[config.mk]
export PLATFORM = ihp-sg13g2
export DESIGN_NAME = serial_comparator_seq
export DESIGN_NICKNAME = d
export VERILOG_FILES = /design/src/rtl/serial_comparator_seq.sv
export SDC_FILE = /design/constraint.sdc
export NUM_CORES = 1
export LEC_CHECK = 0
export ABC_CLOCK_PERIOD_IN_PS = 900
export BUFFER_PORTS_ARGS = -buffer_cell sg13g2_buf_2
export CAP_MARGIN = 5
export CORE_AREA = 20 20 83 86
export CTS_BUF_LIST = sg13g2_buf_8
export DETAILED_ROUTE_END_ITERATION = 12
export DIE_AREA = 0 0 103 106
export GPL_ROUTABILITY_DRIVEN = 0
export GPL_TIMING_DRIVEN = 0
export PLACE_DENSITY_LB_ADDON = 0.15
export SLEW_MARGIN = 5
export SYNTH_ARGS = -nofsm -noshare
export SYNTH_HDL_FRONTEND = slang
export SYNTH_SLANG_ARGS = --single-unit
[constraint.sdc]
create_clock -name clk -period 0.9 [get_ports clk]
set_input_delay 0.045 -clock clk [delete_from_list [all_inputs] [get_ports clk]]
set_output_delay 0.045 -clock clk [all_outputs]
set_load 0.005 [all_outputs]
[src/rtl/serial_comparator_seq.sv]
// rtl/serial_comparator_seq.sv - byte-serial magnitude comparator, LSB first, with l/e/g cascade.
// Optional SIGNED_MSB_EN: the final (most significant) byte is compared as signed.
module serial_comparator_seq #(
    parameter int NBYTES = 4
) (
    input  logic       clk,
    input  logic       reset,
    input  logic       start,
    input  logic       l_in,
    input  logic       e_in,
    input  logic       g_in,
    input  logic [7:0] a_byte,
    input  logic [7:0] b_byte,
    input  logic       byte_valid,
    output logic       byte_ready,
    output logic       busy,
    output logic       done,
    output logic       lt,
    output logic       et,
    output logic       gt
);

    localparam int CW = $clog2(NBYTES) + 1;
    localparam logic [CW-1:0] CNT_LAST = CW'(NBYTES - 1);
    localparam logic [CW-1:0] CNT_MAX  = CW'(NBYTES);

    // Cascade and result encoding is one-hot {lt, eq, gt}
    localparam logic [2:0] C_LT = 3'b100;
    localparam logic [2:0] C_EQ = 3'b010;
    localparam logic [2:0] C_GT = 3'b001;

    typedef enum logic [1:0] {
        IDLE = 2'd0,
        RUN  = 2'd1,
        DONE = 2'd2
    } state_t;

    state_t          state_q, state_d;
    logic [CW-1:0]   cnt_q, cnt_d;
    logic [2:0]      casc_q, casc_d;
    logic [2:0]      res_q, res_d;
    logic            last_byte;
    logic            a_gt;
    logic            a_lt;

    assign last_byte = (cnt_q == CNT_LAST);

    always_comb begin
        a_gt = (a_byte > b_byte);
        a_lt = (a_byte < b_byte);
`ifdef SIGNED_MSB_EN
        if (last_byte) begin
            a_gt = ($signed(a_byte) > $signed(b_byte));
            a_lt = ($signed(a_byte) < $signed(b_byte));
        end
`else
`endif
    end

    always_comb begin
        state_d = state_q;
        cnt_d   = cnt_q;
        casc_d  = casc_q;
        res_d   = res_q;
        case (state_q)
            IDLE: begin
                if (start) begin
                    state_d = RUN;
                    cnt_d   = '0;
                    if (g_in)      casc_d = C_GT;
                    else if (l_in) casc_d = C_LT;
                    else           casc_d = C_EQ;
                end
            end
            RUN: begin
                if (byte_valid) begin
                    if (a_gt)      casc_d = C_GT;
                    else if (a_lt) casc_d = C_LT;
                    if (cnt_q < CNT_MAX) cnt_d = cnt_q + 1'b1;
                    // Result is captured on entry to DONE so it is visible alongside done
                    if (last_byte) begin
                        state_d = DONE;
                        res_d   = casc_d;
                    end
                end
            end
            DONE: begin
                state_d = IDLE;
            end
            default: begin
                state_d = IDLE;
            end
        endcase
    end

    always_ff @(posedge clk) begin
        if (reset) begin
            state_q <= IDLE;
            cnt_q   <= '0;
            casc_q  <= C_EQ;
            res_q   <= 3'b000;
        end else begin
            state_q <= state_d;
            cnt_q   <= cnt_d;
            casc_q  <= casc_d;
            res_q   <= res_d;
        end
    end

    assign byte_ready = (state_q == RUN);
    assign busy       = (state_q == RUN);
    assign done       = (state_q == DONE);
    assign lt         = res_q[2];
    assign et         = res_q[1];
    assign gt         = res_q[0];

endmodule

==> qor.csv, run 1 <==
stage;metric;value;unit
outcome;status;finished with violations;
outcome;violations;setup timing;
detailed_routing;vias;837;
clock_network;insertion_delay;130;ps
global_route;grt_pass1_wl;5479;um
setup_path;cp-start-kind;flip-flop;
yosys;ys_types;26;
setup_path;cp.arrival;900;ps
setup_path;worstPathCellList;mux2_1, nand2_2, buf_8, a21o_1, a221oi_1;
power_and_ir_drop;p_per_area;623.7;nW/um2
timing;fmax;1.095;GHz
clock_network;htree_levels;1;
detailed_routing;firstDrtPassIters;3;
clock_network;cts_buffers;3;
clock_network;cts_buffer_depth;2;
yosys;netlist_area;1442;um2
detailed_routing;drtAntennaViolNets;0;
place;dp_hpwl;2605;um
min_path;hold_path_class;in2reg;
clock_network;cts.sink_count;11;
timing;rsz0062_at_grt;yes;
die;die_w;103;um
detailed_routing;wl_per_cell;22.09;um
setup_path;r2r-end;casc_q[2];
final_layout;area.growth.synth_to_final;41.51;%
detailed_routing;totalWireLength;3491;um
die;die-area;10920;um2
yosys;synth_seq_cells;11;
setup_path;reg2reg_depth;5;
yosys;syn_inst;103;
final_layout;drive_above_1_share;0.2848;
timing;setup_tns;-12.98;ps
clock_network;clk_pin_slew;30;ps
power_and_ir_drop;ir_worst_vdd;4.373;mV
global_route;grt_max_degree;9;
final_layout;design_area;2041;um2
final_layout;antenna_cells;0;
clock_network;clock-root-buffer;buf_8;
die;initial_core_util;0.3822;
place;io_buffers;27;
setup_path;crit_type;reg2reg;
final_layout;finish.utilization;0.5409;
final_layout;final-seq-area;542.5;um2
die;boundaryPins;29;
min_path;worst_hold_path.num_cells;3;
detailed_routing;avgViaCountPerCell;5.297;
die;coreArea;3774;um2
yosys;ys.flop_type;dfrbpq_1;
die;die_h;106;um
die;rows;16;
final_layout;multi_input_comb_area;847.3;um2
yosys;yosysWarnings;1;
yosys;seq_area_frac_synth;0.3736;
global_route;overflow;0;
final_layout;finalNetCount;182;
timing;tightest_slew;178.8;ps
detailed_routing;dr_wl_metal3;1356;um
timing;hold_viol_final;0;
setup_path;r2r-start;state_q[0];
setup_path;max_stage_delay;200;ps
power_and_ir_drop;p_total;1.273;mW
yosys;synth_area_per_cell;14.00;um2
final_layout;fill_cells;237;
detailed_routing;metal4_length;84;um
timing;finClkSkew;0.7096;ps
place;dpl_cell_area;1776;um2
timing;period_share;1.014;
timing;drv_fanout;0;
setup_path;critPathSlowestCell;dfrbpq_2;
timing;slew_violations;0;
detailed_routing;drt_first_iter_violations;83;
timing;setup_ws;-12.98;ps
job;max-cap-violations;0;
clock_network;tritoncts;done;
die;nWellTaps;0;
timing;timing.final.crit_period;913.0;ps
place;post-place-ws;-159.5;ps
setup_path;cp_data_required_time;890;ps
timing;max_slew_margin;0.9287;
min_path;holdPathEnd;state_q[1];
detailed_routing;wl_metal2;2050;um
setup_path;r2r_slack;-10;ps
setup_path;crit_path_max_fanout;8;
global_route;grt_util_all_layers;0.04691;
clock_network;hold_buffers;0;
min_path;worstHoldStart;reset;
detailed_routing;drc;0;
global_route;antenna_found_initial;0;
setup_path;worstSetupEndpointType;flip-flop;
power_and_ir_drop;leakage;117.1;nW
timing;setup_viol;1;
global_route;grt_pass1_vias;883;
## routing by layer
layer	GRT usage	part of all wire	vias to the layer above
Metal5	0	0	-
Metal4	0.002299	0.024	0
Metal3	0.06649	0.39	18
Metal2	0.1287	0.59	351
Metal1	-	-	468
## metrics by stage
stage          std cells  hold WS (ps)
4_1_cts              158         154.0
5_1_grt              158         118.5
6_report             158         111.6
2_1_floorplan        113         103.2
3_3_place_gp         140         182.9
3_5_place_dp         142         182.8
## cell usage in the layout (no fill, tap or decap), types with 2 or more instances in the layout
cell / synthesis / final
buf_2: 1 / 26
nor2b_2: 1 / 2
o21ai_1: 8 / 8
nor2_1: 11 / 10
a221oi_1: 6 / 6
xor2_1: 8 / 8
nor2_2: 1 / 2
a21o_1: 2 / 2
nor4_2: 1 / 2
nand2b_1: 7 / 7
nor3_1: 4 / 4
a22oi_1: 3 / 3
tiehi: 1 / 11
a21oi_2: 0 / 2
dfrbpq_2: 0 / 2
mux2_1: 2 / 2
buf_4: 0 / 2
nand2_1: 3 / 2
buf_1: 2 / 14
nor2b_1: 6 / 5
a21oi_1: 6 / 4
dfrbpq_1: 11 / 9
buf_8: 0 / 4
inv_1: 11 / 12
## flip-flops by register name (all words and copies together) (netlist names)
signal / count
cnt_q: 3
casc_q: 3
state_q: 2
res_q: 3
## worst max-delay path, delay by kind of cell (launching register included)
| family | cells | cell delay, ps |
|---|---|---|
| buffers and inverters | 1 | 100 |
| muxes | 1 | 170 |
| DFF | 1 | 200 |
| and+or+nand+nor | 1 | 80 |
| AOI/OAI and AO/OA | 2 | 230 |
## where the power goes
group	internal, mW	switching [mW]
Sequential	0.681	0.00730
Clock	0.249	0.133
Combinational	0.105	0.0976
## cell type report
class                      instances  area share
inverter                          11     0.02933
timing repair buffer              41      0.1991
buffer                             3     0.01422
clock buffer                       3     0.03467
clock inverter                     1    0.002667
sequential                        11      0.2658
multi-input combinational         77      0.4151
tie                               11     0.03911
## synth_stat cells, types with 2 or more instances
cell type / instances / area share
nand2b_1: 7 / 0.044
nor4_1: 2 / 0.015
buf_1: 2 / 0.010
dfrbpq_1: 11 / 0.37
and2_1: 2 / 0.013
o21ai_1: 8 / 0.050
a221oi_1: 6 / 0.060
a21o_1: 2 / 0.018
nor3_1: 4 / 0.025
a22oi_1: 3 / 0.023
inv_1: 11 / 0.042
xor2_1: 8 / 0.081
mux2_1: 2 / 0.025
nand2_1: 3 / 0.015
a21oi_1: 6 / 0.038
nor2_1: 11 / 0.055
nor2b_1: 6 / 0.038
## what timing repair did
action,4_1_cts,5_1_grt
pin swaps,4,6
setup endpoints to repair,9,8
setup buffers,12,2
gates resized for setup,5,10
## cell families (layout without fill, tap and decap cells)
| family | count (synthesis) | count (layout) | share of synthesized area |
|---|---|---|---|
| and+or+nand+nor | 42 | 42 | 0.2692 |
| muxes | 2 | 2 | 0.02516 |
| buffers and inverters | 14 | 59 | 0.05787 |
| other | 1 | 11 | 0.005032 |
| xor gates and xnor gates | 8 | 8 | 0.08051 |
| AOI/OAI and AO/OA | 25 | 25 | 0.1886 |
| DFF | 11 | 11 | 0.3736 |
## how the worst max path moves through the flow
| stage | startpoint | end | slack (ps) | cells past startpoint |
|---|---|---|---|---|
| 3_5_place_dp | state_q[0] | res_q[0] | -160 | 6 |
| 5_1_grt | b_byte[4] | res_q[0] | -90 | 7 |
| 6_report | state_q[0] | casc_q[2] | -10 | 5 |
| 2_1_floorplan | state_q[0] | res_q[0] | 4 | 6 |
| 3_3_place_gp | state_q[0] | res_q[0] | -140 | 6 |
| 4_1_cts | state_q[0] | res_q[0] | -10 | 6 |
(Power assumes the default switching activity.)
==> run 2: changes to the inputs <==
--- a/config.mk
+++ b/config.mk
@@ -15,6 +15,7 @@
 export GPL_ROUTABILITY_DRIVEN = 0
 export GPL_TIMING_DRIVEN = 0
 export PLACE_DENSITY_LB_ADDON = 0.15
+export RECOVER_POWER = 50
 export SLEW_MARGIN = 5
 export SYNTH_ARGS = -nofsm -noshare
 export SYNTH_HDL_FRONTEND = slang
==> run 2 against run 1 <==
  * The flow still finishes with violations (setup timing)
  * Design area decreased by 0.36%
  * Critical path type unchanged
  * Utilization shrank 0.19 points
  * Critical path depth is the same
  * Non-clock buffer count did not move
  * Via count rose by 0.84%
  * Sequential power about the same
  * Largest cell class unchanged
==> qor.csv, run 2 (synthesis gave the netlist of run 1 again) <==
stage;metric;value;unit;change
setup_path;worstSetupEndpointType;flip-flop;;
detailed_routing;drt_first_iter_violations;78;;-6.0%
power_and_ir_drop;leakage;117.2;nW;about the same
global_route;grt_util_all_layers;0.04691;;unchanged
timing;tightest_slew;178.8;ps;unchanged
timing;finClkSkew;0.7419;ps;+0.03232 ps
clock_network;cts_buffer_depth;2;;unchanged
detailed_routing;metal4_length;100;um;+19%
final_layout;drive_above_1_share;0.2595;;-0.02532
die;rows;16;;unchanged
outcome;status;finished with violations;;
clock_network;insertion_delay;130;ps;about the same
final_layout;antenna_cells;0;;unchanged
timing;timing.final.crit_period;912.9;ps;-0.09640 ps
setup_path;crit_type;reg2reg;;
global_route;grt_pass1_vias;883;;unchanged
place;dp_hpwl;2605;um;unchanged
setup_path;cp_data_required_time;890;ps;about the same
clock_network;clk_pin_slew;30;ps;about the same
detailed_routing;wl_metal2;2021;um;-1.4%
detailed_routing;wl_per_cell;22.05;um;-0.20%
die;initial_core_util;0.3822;;unchanged
detailed_routing;topRoutingLayerUsed;Metal4;;
timing;rsz0062_at_grt;yes;;
detailed_routing;drtAntennaViolNets;0;;unchanged
setup_path;cp-start-kind;flip-flop;;
timing;setup_viol;1;;unchanged
die;coreArea;3774;um2;unchanged
final_layout;area.growth.synth_to_final;41.01;%;
timing;timing.hold.ws;111.5;ps;-0.08600 ps
setup_path;crit_path_max_fanout;8;;unchanged
die;nWellTaps;0;;unchanged
detailed_routing;firstDrtPassIters;3;;unchanged
place;dp_cells;142;;unchanged
job;max-cap-violations;0;;unchanged
clock_network;hold_buffers;0;;unchanged
final_layout;stdcell_count;158;;unchanged
die;die_h;106;um;unchanged
global_route;grt_pass1_wl;5479;um;unchanged
clock_network;cts.sink_count;11;;unchanged
timing;setup_ws;-12.89;ps;+0.09640 ps
detailed_routing;drc;0;;unchanged
die;boundaryPins;29;;unchanged
global_route;antenna_found_initial;0;;unchanged
min_path;hold_path_class;in2reg;;
final_layout;final_common_cell;buf_2;;
setup_path;cp.arrival;900;ps;about the same
timing;period_share;1.014;;about the same
detailed_routing;avgViaCountPerCell;5.342;;+0.84%
detailed_routing;vias;844;;+0.84%
final_layout;finalNetCount;182;;unchanged
timing;slew_violations;0;;unchanged
clock_network;cts_buffers;3;;unchanged
final_layout;reg.largest.list;casc_q x3, cnt_q x3, res_q x3;;
die;die-area;10920;um2;unchanged
final_layout;final_cell_mix;22 x buf_2, 18 x buf_1, 12 x inv_1;;
power_and_ir_drop;p_total;1.273;mW;about the same
timing;setup_tns;-12.89;ps;+0.09640 ps
clock_network;clock-root-buffer;buf_8;;
place;io_buffers;27;;unchanged
power_and_ir_drop;ir_worst_vdd;4.377;mV;about the same
outcome;violations;setup timing;;
final_layout;fill_cells;238;;+0.42%
clock_network;tritoncts;done;;
place;post-place-ws;-159.5;ps;unchanged
detailed_routing;dr_wl_metal3;1361;um;+0.37%
timing;fmax;1.095;GHz;about the same
clock_network;htree_levels;1;;unchanged
global_route;grt_max_degree;9;;unchanged
power_and_ir_drop;p_per_area;625.8;nW/um2;+0.33%
timing;drv_fanout;0;;unchanged
global_route;overflow;0;;unchanged
detailed_routing;totalWireLength;3484;um;-0.20%
timing;max_slew_margin;0.9287;;unchanged
timing;hold_viol_final;0;;unchanged
die;die_w;103;um;unchanged
## run 2: changes by cell type in the layout (fill, tap and decap cells not counted)
cell   previous run  this run
buf_2            26        22
buf_1            14        18
## run 2: per-stage QoR
stage,util,cell area [um2]
floorplan,-,1517
global placement,0.4668,1762
detailed placement,0.4707,1776
CTS,0.5188,1958
global route,0.5389,2034
finish,0.5389,2034
## run 2: routing by layer
metal	GRT usage	up-vias
Metal1	-	467
Metal2	0.1287	357
Metal3	0.06649	20
Metal4	0.002299	0
Metal5	0	-
## run 2: critical path, stage by stage, from the launching register on
cell	delay, ps
dfrbpq_2	200
mux2_1	170
nand2_2	80
buf_8	100
a21o_1	110
a221oi_1	120
## run 2: final timing paths
path         cells past startpoint          to  slack [ps]       start
max                              5   casc_q[2]         -10  state_q[0]
min                              3  state_q[1]         110       reset
max reg2reg                      5   casc_q[2]         -10  state_q[0]
min reg2reg                      2    res_q[0]         310    res_q[0]
## run 2: where the power goes
part           switching (mW)  internal (mW)  total, mW
sequential            0.00730          0.681      0.689
combinational          0.0974          0.105      0.203
clock                   0.132          0.249      0.382
total                   0.237           1.04       1.27
## run 2: timing repair
item | in CTS | in global routing
setup endpoints to repair | 9 | 8
pin swaps | 4 | 6
endpoints found under the hold margin | 0 | 0
gates cloned | 0 | 0
gates resized for setup | 5 | 10
setup buffers | 12 | 2
## run 2: final cells by class
type,count,area (um2),share of cell area
clock buffer,3,70.76,0.03479
tie,11,79.83,0.03925
multi-input combinational,77,847.3,0.4166
buffer,3,29.03,0.01427
clock inverter,1,5.443,0.002676
sequential,11,542.5,0.2667
timing repair buffer,41,399.2,0.1963
inverter,11,59.88,0.02944
==> run 3: changes to the inputs <==
--- a/config.mk
+++ b/config.mk
@@ -5,7 +5,7 @@
 export SDC_FILE = /design/constraint.sdc
 export NUM_CORES = 1
 export LEC_CHECK = 0
-export ABC_CLOCK_PERIOD_IN_PS = 900
+export ABC_CLOCK_PERIOD_IN_PS = 1000
 export BUFFER_PORTS_ARGS = -buffer_cell sg13g2_buf_2
 export CAP_MARGIN = 5
 export CORE_AREA = 20 20 83 86
==> constraint.sdc (replaced) <==
create_clock -name clk -period 1 [get_ports clk]
set_input_delay 0.05 -clock clk [delete_from_list [all_inputs] [get_ports clk]]
set_output_delay 0.05 -clock clk [all_outputs]
set_load 0.005 [all_outputs]
==> run 3 against run 2 <==
  * The flow now finishes without violations
  * Design area is 5.2% lower
  * Non-clock buffer count decreased by 4
  * Setup slack improved by 55 ps
  * Highest routed layer unchanged
==> qor.csv, run 3 (synthesis gave the netlist of run 1 again) <==
stage;metric;value;unit;change
detailed_routing;drc;0;;unchanged
detailed_routing;wl_per_cell;19.39;um;-12%
final_layout;final_common_cell;buf_2;;
timing;setup_ws;42.36;ps;+55.24 ps
timing;hold_viol_final;0;;unchanged
detailed_routing;drt_first_iter_violations;37;;-53%
timing;tightest_slew;178.1;ps;-0.7441 ps
timing;slew_violations;0;;unchanged
place;dp_hpwl;2378;um;-8.7%
setup_path;cp.arrival;960;ps;+60 ps
global_route;overflow;0;;unchanged
job;max-cap-violations;0;;unchanged
timing;setup_viol;0;;-1
clock_network;cts_buffer_depth;2;;unchanged
setup_path;crit_path_max_fanout;8;;unchanged
detailed_routing;vias;800;;-5.2%
power_and_ir_drop;ir_worst_vdd;4.051;mV;-7.5%
die;nWellTaps;0;;unchanged
setup_path;cp_data_required_time;1000;ps;+110 ps
power_and_ir_drop;share_comb_of_total_power;0.148;;-0.011
clock_network;clk_pin_slew;30;ps;about the same
global_route;grt_pass1_wl;4579;um;-16%
detailed_routing;drtAntennaViolNets;0;;unchanged
timing;finClkSkew;0.9078;ps;+0.1659 ps
timing;drv_fanout;0;;unchanged
final_layout;reg.largest.list;casc_q x3, cnt_q x3, res_q x3;;
place;io_buffers;27;;unchanged
final_layout;antenna_cells;0;;unchanged
final_layout;drive_above_1_share;0.2273;;-0.03222
timing;period_share;0.9576;;-0.05667
die;initial_core_util;0.3822;;unchanged
global_route;grt_max_degree;9;;unchanged
setup_path;path_buf_inv;1;;unchanged
clock_network;htree_levels;1;;unchanged
power_and_ir_drop;power_frac_seq;0.555;;+0.014
setup_path;max_stage_delay;220;ps;+20 ps
setup_path;worstPathCellList;nor2b_2, nand4_1, buf_2, nor2_2, o21ai_1, o21ai_1;;
die;coreArea;3774;um2;unchanged
clock_network;insertion_delay;120;ps;about the same
final_layout;finish.utilization;0.5111;;-0.02788
setup_path;cp-start-kind;flip-flop;;
place;dpl_cell_area;1774;um2;-0.10%
power_and_ir_drop;power.share.clock;0.297;;-0.003
final_layout;finalNetCount;178;;-2.2%
die;die_h;106;um;unchanged
final_layout;final_cell_mix;25 x buf_2, 14 x buf_1, 12 x inv_1;;
power_and_ir_drop;netSwitchingPower;0.1947;mW;-18%
setup_path;critPathSlowestCell;dfrbpq_2;;
detailed_routing;avgViaCountPerCell;5.195;;-2.8%
final_layout;design_area;1929;um2;-5.2%
setup_path;cp_top_family;simple AND/OR/NAND/NOR gates;;
timing;rsz0062_at_grt;yes;;
power_and_ir_drop;switching_share;0.1744;;-0.01200
power_and_ir_drop;p_per_area;579.1;nW/um2;-7.5%
global_route;metal4_usage;0;;-0.002299
timing;fmax;1.044;GHz;-4.7%
timing;timing.hold.ws;59.65;ps;-51.85 ps
die;die_w;103;um;unchanged
clock_network;clock-root-buffer;buf_8;;
detailed_routing;totalWireLength;2986;um;-14%
timing;timing.final.crit_period;957.6;ps;+44.76 ps
outcome;status;completed;;
die;boundaryPins;29;;unchanged
clock_network;cts.sink_count;11;;unchanged
setup_path;crit_top_cell;o21ai_1;;
clock_network;tritoncts;done;;
die;die-area;10920;um2;unchanged
power_and_ir_drop;leakage;121.4;nW;+3.6%
global_route;grt_util_all_layers;0.03786;;-0.009055
global_route;metal2_usage;0.1062;;-0.02253
global_route;grt_pass1_vias;784;;-11%
global_route;grt.busiest_layer;Metal2;;
final_layout;area.growth.synth_to_final;33.71;%;
clock_network;cts_buffers;3;;unchanged
die;rows;16;;unchanged
detailed_routing;firstDrtPassIters;4;;+1
setup_path;crit_type;reg2reg;;
global_route;antenna_found_initial;0;;unchanged
timing;max_slew_margin;0.9290;;about the same
global_route;grt.metal3_usage;0.05332;;-0.01317
setup_path;worstSetupEndpointType;flip-flop;;
power_and_ir_drop;power.internal;0.9220;mW;-11%
min_path;hold_path_class;in2reg;;
place;post-place-ws;-68.90;ps;+90.64 ps
-- run 3: routing by layer --
metal   part of all wire  routed length (um)  vias up
Metal1                 -                   -      456
Metal2              0.56                1684      323
Metal3              0.40                1190       21
Metal4             0.037                 111        0
Metal5                 0                   0        -
-- run 3: final cells by class --
type,count,area (um2)
buffer,3,23.59
tie,11,79.83
fill,248,1845
inverter,11,59.88
clock inverter,1,5.443
clock buffer,3,70.76
multi-input combinational,77,820.1
timing repair buffer,37,328.4
sequential,11,540.7
-- run 3: path summary, 6_finish.rpt --
check | start | endpoint | slack (ps) | cells past startpoint
hold reg to reg | res_q[2] | res_q[2] | 300 | 2
setup reg to reg | state_q[0] | res_q[0] | 40 | 6
setup / recovery | state_q[0] | res_q[0] | 40 | 6
hold / removal | reset | state_q[1] | 60 | 2
-- run 3: power groups by stage --
stage	clock, mW	combinational [mW]	sequential (mW)
6_report	0.332	0.165	0.620
5_1_grt	0.356	0.184	0.621
4_1_cts	0.343	0.153	0.620
3_5_place_dp	0	0.148	0.624
3_3_place_gp	0	0.142	0.624
2_1_floorplan	0	0.0888	0.622
-- run 3: worst reg2reg max path, delay by kind of cell, from the launching register on --
| kind | cells | stage delay, ps |
|---|---|---|
| DFF | 1 | 220 |
| AOI/OAI and AO/OA | 2 | 130 |
| and+or+nand+nor | 3 | 330 |
| buffers and inverters | 1 | 140 |
-- run 3: timing repair --
item,in CTS,in global routing
pin swaps,0,2
setup endpoints to repair,6,5
resized for setup,2,4
setup buffers,2,6
hold buffers,0,0
-- run 3: per-stage QoR --
stage	total power, mW	std cells	TNS, ps
2_1_floorplan	0.7112	113	0
3_3_place_gp	0.7669	140	-227.0
3_5_place_dp	0.7728	142	-294.5
4_1_cts	1.116	148	0
5_1_grt	1.161	154	-102.4
6_report	1.117	154	0
